[src/rtl/phy_tx_pkg.sv]
// Shared types and default constants for the phy_tx lane controller.
//   - tx_state_t  : controller state encoding (RESET/ALIGN/IDLE/ACTIVE)
//   - *_DEF       : default symbol width and control symbol values
//   - max2()      : helper used to size the shared symbol counter
package phy_tx_pkg;

  localparam int         DATA_W_DEF  = 8;
  localparam logic [7:0] COM_SYM_DEF = 8'hBC;
  localparam logic [7:0] IDL_SYM_DEF = 8'h7C;

  typedef enum logic [1:0] {
    ST_RESET  = 2'd0,
    ST_ALIGN  = 2'd1,
    ST_IDLE   = 2'd2,
    ST_ACTIVE = 2'd3
  } tx_state_t;

  function automatic int max2(input int a, input int b);
    return (a > b) ? a : b;
  endfunction

endpackage

[src/rtl/phy_tx_sym_cnt.sv]
// Symbol counter shared by the ALIGN and IDLE phases of phy_tx_ctrl.
// Ports:
//   cclk            core clock
//   default_values  asynchronous active-high reset
//   clr             clear to zero (wins over inc)
//   inc             increment, saturating at SAT
//   limit           terminal threshold for the current phase
//   term            1 when the symbol currently on the line is the
//                   limit-th one of this phase, i.e. cnt + 1 >= limit
module phy_tx_sym_cnt #(
  parameter int CNT_W = 3,
  parameter int SAT   = 4
) (
  input  logic             cclk,
  input  logic             default_values,
  input  logic             clr,
  input  logic             inc,
  input  logic [CNT_W-1:0] limit,
  output logic             term
);

  localparam logic [CNT_W-1:0] SAT_V = CNT_W'(SAT);

  logic [CNT_W-1:0] cnt;

  always_ff @(posedge cclk or posedge default_values) begin
    if (default_values) begin
      cnt <= '0;
    end else if (clr) begin
      cnt <= '0;
    end else if (inc && (cnt != SAT_V)) begin
      cnt <= cnt + 1'b1;
    end
  end

  // The counter holds "symbols emitted in this phase minus one", so the
  // +1 converts it back to a symbol count before comparing.
  assign term = (({1'b0, cnt} + (CNT_W+1)'(1)) >= {1'b0, limit});

endmodule

[src/rtl/phy_tx_ctrl.sv]
// Per-lane transmit sequencer in front of the phy_tx serializer.
// After enable it sends ALIGN_CNT COM symbols, then IDL fill; once IDLE_MIN
// IDLs are out it opens a valid/ready window and forwards data bytes.
// Every output is registered and describes the symbol launched at the
// last clock edge; state_out matches that symbol's state.
// Ports:
//   cclk            core clock
//   default_values  asynchronous active-high reset
//   enable          link enable, low returns to RESET (priority over data)
//   valid_in        upstream byte valid
//   data_in         upstream byte
//   ready_out       byte accepted at an edge where valid_in & ready_out
//   ser_valid       ser_data carries a symbol
//   ser_data        symbol to serializer
//   ser_k           1 = control symbol, 0 = data
//   state_out       current state encoding
//   byte_count      accepted-byte count (live only with PHY_TX_CTRL_CNT_EN)
// Build option: define PHY_TX_CTRL_CNT_EN to enable the saturating byte
// counter; otherwise byte_count is constant zero.
module phy_tx_ctrl
  import phy_tx_pkg::*;
#(
  parameter int                DATA_W    = DATA_W_DEF,
  parameter logic [DATA_W-1:0] COM_SYM   = DATA_W'(COM_SYM_DEF),
  parameter logic [DATA_W-1:0] IDL_SYM   = DATA_W'(IDL_SYM_DEF),
  parameter int                ALIGN_CNT = 4,
  parameter int                IDLE_MIN  = 2
) (
  input  logic              cclk,
  input  logic              default_values,
  input  logic              enable,
  input  logic              valid_in,
  input  logic [DATA_W-1:0] data_in,
  output logic              ready_out,
  output logic              ser_valid,
  output logic [DATA_W-1:0] ser_data,
  output logic              ser_k,
  output logic [1:0]        state_out,
  output logic [15:0]       byte_count
);

  localparam int               CNT_MAX = max2(ALIGN_CNT, IDLE_MIN);
  localparam int               CNT_W   = $clog2(CNT_MAX + 1);
  localparam logic [CNT_W-1:0] ALIGN_LIM = CNT_W'(ALIGN_CNT);
  // ready is registered together with the next IDL, so it must rise when
  // the (IDLE_MIN-1)-th IDL is on the line and the IDLE_MIN-th is launched.
  localparam logic [CNT_W-1:0] IDLE_LIM  = CNT_W'(IDLE_MIN - 1);
  localparam logic             IDLE_FIRST_RDY = (IDLE_MIN == 1);

  tx_state_t         state_q, state_d;
  logic              cnt_clr, cnt_inc, cnt_term;
  logic [CNT_W-1:0]  cnt_limit;
  logic              sv_d, k_d, rdy_d;
  logic [DATA_W-1:0] sd_d;

  phy_tx_sym_cnt #(
    .CNT_W (CNT_W),
    .SAT   (CNT_MAX)
  ) u_sym_cnt (
    .cclk           (cclk),
    .default_values (default_values),
    .clr            (cnt_clr),
    .inc            (cnt_inc),
    .limit          (cnt_limit),
    .term           (cnt_term)
  );

  always_ff @(posedge cclk or posedge default_values) begin
    if (default_values) begin
      state_q   <= ST_RESET;
      ser_valid <= 1'b0;
      ser_data  <= '0;
      ser_k     <= 1'b0;
      ready_out <= 1'b0;
    end else begin
      state_q   <= state_d;
      ser_valid <= sv_d;
      ser_data  <= sd_d;
      ser_k     <= k_d;
      ready_out <= rdy_d;
    end
  end

  always_comb begin
    state_d   = state_q;
    cnt_clr   = 1'b0;
    cnt_inc   = 1'b0;
    cnt_limit = ALIGN_LIM;
    sv_d      = 1'b0;
    sd_d      = '0;
    k_d       = 1'b0;
    rdy_d     = 1'b0;

    case (state_q)
      ST_RESET: begin
        if (enable) begin
          state_d = ST_ALIGN;
          cnt_clr = 1'b1;
          sv_d    = 1'b1;
          sd_d    = COM_SYM;
          k_d     = 1'b1;
        end
      end

      ST_ALIGN: begin
        sv_d = 1'b1;
        k_d  = 1'b1;
        if (cnt_term) begin
          state_d = ST_IDLE;
          cnt_clr = 1'b1;
          sd_d    = IDL_SYM;
          rdy_d   = IDLE_FIRST_RDY;
        end else begin
          sd_d    = COM_SYM;
          cnt_inc = 1'b1;
        end
      end

      ST_IDLE: begin
        cnt_limit = IDLE_LIM;
        sv_d      = 1'b1;
        if (ready_out && valid_in) begin
          state_d = ST_ACTIVE;
          sd_d    = data_in;
          rdy_d   = 1'b1;
        end else begin
          sd_d    = IDL_SYM;
          k_d     = 1'b1;
          cnt_inc = 1'b1;
          rdy_d   = cnt_term;
        end
      end

      ST_ACTIVE: begin
        sv_d = 1'b1;
        if (valid_in) begin
          sd_d  = data_in;
          rdy_d = 1'b1;
        end else begin
          state_d = ST_IDLE;
          cnt_clr = 1'b1;
          sd_d    = IDL_SYM;
          k_d     = 1'b1;
          rdy_d   = IDLE_FIRST_RDY;
        end
      end

      default: begin
        state_d = ST_RESET;
      end
    endcase

    // Link drop overrides everything, including a byte offered this cycle.
    if (!enable) begin
      state_d = ST_RESET;
      cnt_clr = 1'b1;
      sv_d    = 1'b0;
      sd_d    = '0;
      k_d     = 1'b0;
      rdy_d   = 1'b0;
    end
  end

  assign state_out = state_q;

`ifdef PHY_TX_CTRL_CNT_EN
  // ready_out is only ever high in IDLE/ACTIVE, so this is exactly the
  // accepted-transfer condition; enable low drops the byte.
  logic take;
  assign take = enable & valid_in & ready_out;

  always_ff @(posedge cclk or posedge default_values) begin
    if (default_values) begin
      byte_count <= '0;
    end else if (take && (byte_count != 16'hFFFF)) begin
      byte_count <= byte_count + 16'd1;
    end
  end
`else
  assign byte_count = 16'h0000;
`endif

endmodule

[config.mk]
export PLATFORM = asap7
export DESIGN_NAME = phy_tx_ctrl
export DESIGN_NICKNAME = d
export VERILOG_FILES = /design/src/rtl/phy_tx_pkg.sv /design/src/rtl/phy_tx_sym_cnt.sv /design/src/rtl/phy_tx_ctrl.sv
export SDC_FILE = /design/constraint.sdc
export NUM_CORES = 1
export LEC_CHECK = 0
export BUFFER_PORTS_ARGS = -buffer_cell BUFx2_ASAP7_75t_R
export CAP_MARGIN = 20
export CORE_AREA = 1 1 6.3 8.6
export CORNER = BC
export DETAILED_ROUTE_END_ITERATION = 16
export DIE_AREA = 0 0 7.3 9.6
export PLACE_DENSITY = 0.66
export SETUP_SLACK_MARGIN = 50.0
export SYNTH_ARGS = -nofsm -noshare
export SYNTH_HDL_FRONTEND = slang
export SYNTH_HIERARCHICAL = 1
export SYNTH_MINIMUM_KEEP_SIZE = 0
export SYNTH_SLANG_ARGS = --single-unit
[constraint.sdc]
# times in ps, capacitances in fF
create_clock -name cclk -period 295 [get_ports cclk]
set_input_delay 29.5 -clock cclk [delete_from_list [all_inputs] [get_ports cclk]]
set_output_delay 29.5 -clock cclk [all_outputs]
set_load 1 [all_outputs]
Word level (Yosys, flattened, before mapping)
Index checks and enable logic that the tools add are counted.

Bits in registers: 16. Latch bits: 0. RAM bits: 0. Bits in read-only memories: 0. Input port bits: 12. Output and inout bits: 29. Word-level logic and storage cells: 51. Memories: 0.

Add/subtract/negate cells: 2. $mul: 0. Div/mod/pow operators: 0. $lt $le $gt $ge: 1. Equality and inequality tests: 7. Shift-type cells: 0. Mux-type cells: 28. Bitwise logic cells: 0. Reductions and logical operators: 7.

Operators with widths (count): 2-to-1 mux 8 bit (4); one-hot mux 8 bit (4 select lines) (1); != test 3 bit, second input constant (4); 2-to-1 mux 1 bit (11); 2-to-1 mux 3 bit (3); 2-to-1 mux 2 bit (4); one-hot mux 2 bit (4 select lines) (1); one-hot mux 1 bit (3 select lines) (2); adder 3 x 1 -> 4 bit, second input constant (1); equality test 2 bit, second input constant (2); >= comparator 4 x 3 -> 1 bit (1); one-hot mux 1 bit (2 select lines) (2); OR reduction 4 bit (1); adder 3 x 1 -> 3 bit, second input constant (1); AND reduction 3 bit (1); equality test 2 x 1 -> 1 bit, second input constant (1); logical AND 1 bit (2); zero test 2 bit (1); nonzero test 2 bit (1); OR reduction 2 bit (1).

Depth between registers and ports, before layout
Word-level depth: 8. Depth in mapped cells: 12. Depth with buffers taken out: 12.

By module
Netlist, hierarchy kept.

Modules (own cells, without submodules): phy_tx_ctrl (instances 1, cells an instance 80, area each 10.075 µm², sequential area each 4.928 µm²); phy_tx_sym_cnt (instances 1, cells an instance 25, area each 3.047 µm², sequential area each 1.137 µm²).

Worst setup path after synthesis
OpenSTA, ideal clock, no wires.

Path type: flip-flop to flip-flop. From: register state_q[1], in the netlist state_out[1]. To: register u_sym_cnt.cnt[2]. Library setup time: 14.8 ps. Arrival: 235.0 ps. Path slack: 45.2 ps. Cell stages (with the launch flop): 13. Path buffers: 0. Clock period less this slack: 249.8 ps. Cell sequence: DFFASRHQNx1 -> INVx2 -> AND2x2 -> INVx1 -> AND2x2 -> AO32x1 -> NOR2x1 -> INVx1 -> AND3x1 -> AO21x1 -> INVx1 -> OR4x2 -> AND3x1.

Word-level cells in the longest chain between the ends: 7. Elaborated cells on any way between the ends: 14. Those cells by class: order compare: 1; eq/ne: 3; mux: 7; reduce/logical: 3.

Ends and longest elaborated chain: from (decl) (line phy_tx_ctrl.sv:50) `tx_state_t state_q, state_d;`; from (signal assigned) (line phy_tx_ctrl.sv:76) `state_q <= state_d;`; equality test 2 bit (line phy_tx_ctrl.sv:94) `case (state_q)`; 2-to-1 mux 3 bit (line phy_tx_ctrl.sv:94); net cnt_limit[0] (line phy_tx_ctrl.sv:52) `logic [CNT_W-1:0] cnt_limit;`; >= comparator 4 x 3 -> 1 bit (line phy_tx_sym_cnt.sv:38) `assign term = (({1'b0, cnt} + (CNT_W+1)'(1)) >= {1'b0, limit});`; net cnt_term (line phy_tx_ctrl.sv:51) `logic cnt_clr, cnt_inc, cnt_term;`; 2-to-1 mux 1 bit (line phy_tx_ctrl.sv:108) `if (cnt_term) begin`; one-hot mux 1 bit (2 select lines) (line phy_tx_ctrl.sv:94); net cnt_inc (line phy_tx_ctrl.sv:51); logical AND 1 bit (line phy_tx_sym_cnt.sv:31) `end else if (inc && (cnt != SAT_V)) begin`; nonzero test 2 bit (no line); to (signal assigned) (line phy_tx_sym_cnt.sv:32) `cnt <= cnt + 1'b1;`; to (decl) (line phy_tx_sym_cnt.sv:24) `logic [CNT_W-1:0] cnt;`.

The timed path passes the listed nets, and every way through them passes these cells. A chain may end at the register's enable or synchronous reset.

Worst setup path after layout
Same ends and word-level chain as after synthesis.

==> flow_metrics.tcl <==
set metrics [dict create \
    terminating_pin_of_the_worst_hold_path "ser_data[0]" \
    crit-reg2reg-capture "u_sym_cnt/cnt[2]" \
    synth.ff_latch_count 16 \
    htree_num_levels 1 \
    hp-start "data_in[0]" \
    synth_cells 105 \
    timing_max_transition_violations_final 0 \
    overall_via_count_from_detail_route 940 \
    drt_drc_violations_left 0 \
    drt-vias-per-instance 4.563 \
    sequence_of_cells_on_the_critical_path "INVx2 -> AND2x4 -> INVx1 -> AND2x2 -> AO32x1 -> NOR2x1 -> INVx1 -> AND3x1 -> AO21x2 -> INVx2 -> OR4x2 -> AND3x1" \
    syn-cell-area_um2 13.12 \
    holdCritPathClass "in2reg" \
    timing.hold.worst_path_depth 2 \
    clock_tree_from_tritoncts "built" \
    clock_sink_count 16 \
    grt_remaining_overflow 0 \
    worst_ir_drop_vdd_uv 2211 \
    clk_latency_ps 31 \
    report.final.setup_viol 0 \
    critical_path_class "reg2reg" \
    design.die.area_um2 70.08 \
    worst_ep_arrival_time_ps 256 \
    tritonroute_pass_1_iters 2 \
    ctsLongestPathBuffers 2 \
    synth_most_common_cell "INVx1_ASAP7_75t_R" \
    io_pins 41 \
    grt_usage_pct 4.297 \
    fin_util_pct 45.36 \
    beginning_of_the_worst_register_to_register_path "state_out[1]" \
    ys_dominant_reg_cell "DFFASRHQNx1_ASAP7_75t_R" \
    crit_path_largest_cell_delay_ps 48 \
    routabilityCongestion 0.4992 \
    buffer_ports.inserted 24 \
    drt-total-wl_um 240 \
    grt_start_max_net_pins 16 \
    part_of_the_yosys_area_used_for_sequential_elements_pct 46.22 \
    worst_slew_pin_slew_ps 79.13 \
    run_status "finished, final reports clean" \
    rsz0062_at_grt "false" \
    die_w_um 7.300 \
    worstSetupEndpointType "flop" \
    max_clock_freq_mhz 4202 \
    top_cells_by_area_in_the_synthesized_netlist "DFFASRHQNx1_ASAP7_75t_R, BUFx2_ASAP7_75t_R, INVx1_ASAP7_75t_R" \
    critPathRequiredTime_ps 313 \
    clock_pin_slew_worst_setup_and_hold_paths_ps 18 \
    worstRegToRegCells 12 \
    die_h_um 9.600 \
    max-slew-margin-rel_pct 75.27 \
    clock_power_share_pct 30.9 \
    proportion_of_synthesized_flip_flops_having_asynchronous_set_or_reset_pct 100.0 \
    p_leak_nw 7.841 \
    final-instance-count-excl-fill 206 \
    layout_worst_path_cycle_share_pct 80.67 \
    final.setup.worst_slack_ps 57.03 \
    post_route_cells_drive_above_1_share_pct 39.47 \
    finish.net_count 166 \
    share_comb_of_total_power_pct 20.3 \
    tritoncts.num_buffers 3 \
    yosys.area.top_type_share_pct 46.22 \
    detailedRoute.firstIterationViolations 20 \
    setup_tns_ps 0 \
    synth_area_per_cell_um2 0.1250 \
    power.share.switching_pct 31.92 \
    design.core.area_um2 38.19 \
    wl_per_cell_um 1.165 \
    post_dp_hpwl_um 196.2 \
    number_of_routed_nets_with_antenna_violations 0 \
    floorplan.initialDensity_pct 34.36 \
    syn2layout_area_growth_pct 32.00 \
    post-synth-top-area-cell "DFFASRHQNx1_ASAP7_75t_R" \
    flop_pwr_share_pct 48.8 \
    number_of_failing_hold_endpoints_at_the_final_stage 0 \
    power.net_switching_uw 38.11 \
    synth_warnings 33 \
    skew_ps 2.067 \
    pre_cts_setup_slack_ps 38.24 \
    clock_tree.root_cell "BUFx2_ASAP7_75t_R" \
    ff2ff_setup_slack_ps 57 \
    grt_pass1_wl_um 381 \
    first_global_vias 910 \
    library_cells_used_by_synthesis 22 \
    cp_max_fo 5 \
    cellInternalPower_uw 81.27 \
    synthTopCellsByCount "INVx1_ASAP7_75t_R, BUFx2_ASAP7_75t_R, DFFASRHQNx1_ASAP7_75t_R" \
    critical-path-slowest-cell "DFFASRHQNx1_ASAP7_75t_R" \
    antenna_cells 0 \
    post-route-min-period_ps 238.0 \
    powerDensity_mw_per_mm2 6893 \
    timing.critical_path.from_type "flop" \
    place_inst 196 \
    fp-row-count 27 \
    max_cap_violations 0 \
]
worst max-delay path, delay by kind of cell (launching register included):
family | cells | cell delay (ps)
flops | 1 | 48
buf+inv | 4 | 37
simple gates | 6 | 91
compound gates | 2 | 47
kinds of logic after synthesis:
logic type             count (synthesis)  share of synthesized area (%)
AND/OR/NAND/NOR                       25                          17.44
buffers and inverters                 42                          18.78
other                                  3                          1.000
flip-flops                            16                          46.22
AO/OA/AOI/OAI                         19                          16.56
layout make-up:
cell class | instances | area, µm²
clock buffers | 3 | 0.2187
fillers | 226 | 20.86
inverters | 24 | 1.094
multi-input cells | 44 | 4.534
flip-flops and latches | 16 | 6.065
well taps | 54 | 1.575
tie cells | 34 | 1.487
repair buffers | 31 | 2.347
registers in the layout (all words and copies together) (netlist names):
register	count
ready_out	1
u_sym_cnt/cnt	3
state_out	2
ser_k	1
ser_valid	1
ser_data	8
what timing repair did:
item,CTS,global route
setup buffers,3,3
hold endpoints to repair,3,0
hold buffers,1,0
setup endpoints to repair,3,2
pin swaps,0,2
resized for setup,0,1
worst max path at each step:
| stage | startpoint | endpoint | slack (ps) | cells past startpoint |
|---|---|---|---|---|
| 2_1_floorplan | state_out[1] | u_sym_cnt/cnt[2] | 52 | 12 |
| 3_3_place_gp | state_out[0] | u_sym_cnt/cnt[2] | 41 | 11 |
| 3_5_place_dp | state_out[1] | u_sym_cnt/cnt[2] | 38 | 12 |
| 4_1_cts | state_out[1] | u_sym_cnt/cnt[2] | 54 | 12 |
| 5_1_grt | state_out[1] | u_sym_cnt/cnt[2] | 50 | 12 |
| 6_report | state_out[1] | u_sym_cnt/cnt[2] | 57 | 12 |
layout by cell type, fill, tap and decap left out, types with 2 or more instances in the layout:
cell                     count
BUFx2_ASAP7_75t_R           28
AO21x1_ASAP7_75t_R           2
BUFx3_ASAP7_75t_R            6
AND2x4_ASAP7_75t_R           2
TIEHIx1_ASAP7_75t_R         16
AND3x1_ASAP7_75t_R           7
NOR2x1_ASAP7_75t_R           2
NAND2x1_ASAP7_75t_R          3
OA21x2_ASAP7_75t_R           7
TIELOx1_ASAP7_75t_R         18
AND2x2_ASAP7_75t_R           5
OA211x2_ASAP7_75t_R          5
INVx1_ASAP7_75t_R           21
DFFASRHQNx1_ASAP7_75t_R     16
OR3x1_ASAP7_75t_R            4
INVx2_ASAP7_75t_R            3
layer usage:
| layer | vias up | routed length, µm | track usage [%] |
|---|---|---|---|
| M2 | 490 | 74 | 7.801 |
| M3 | 57 | 120 | 8.597 |
| M4 | 21 | 26 | 1.602 |
| M6 | 0 | 0 | 0 |
| M1 | 372 | - | - |
| M5 | 0 | 19 | 3.110 |
| M7 | - | 0 | 0 |
power groups by stage:
stage / logic, mW / registers [mW] / clock network (mW)
CTS: 0.0236 / 0.0582 / 0.0376
global placement: 0.0222 / 0.0603 / 0
detailed placement: 0.0223 / 0.0604 / 0
finish: 0.0243 / 0.0582 / 0.0369
floorplan: 0.0210 / 0.0596 / 0
global route: 0.0259 / 0.0583 / 0.0391
per-stage QoR:
| step | hold WS [ps] | total power, mW | area [µm²] |
|---|---|---|---|
| finish | 6.149 | 0.1194 | 17.32 |
| CTS | 5.299 | 0.1194 | 17.04 |
| floorplan | 19.53 | 0.08054 | 14.55 |
| global route | 4.605 | 0.1234 | 17.32 |
| global placement | 35.42 | 0.08245 | 16.49 |
| detailed placement | 36.21 | 0.08264 | 16.49 |
No activity file was read; power rests on OpenSTA's default activity.
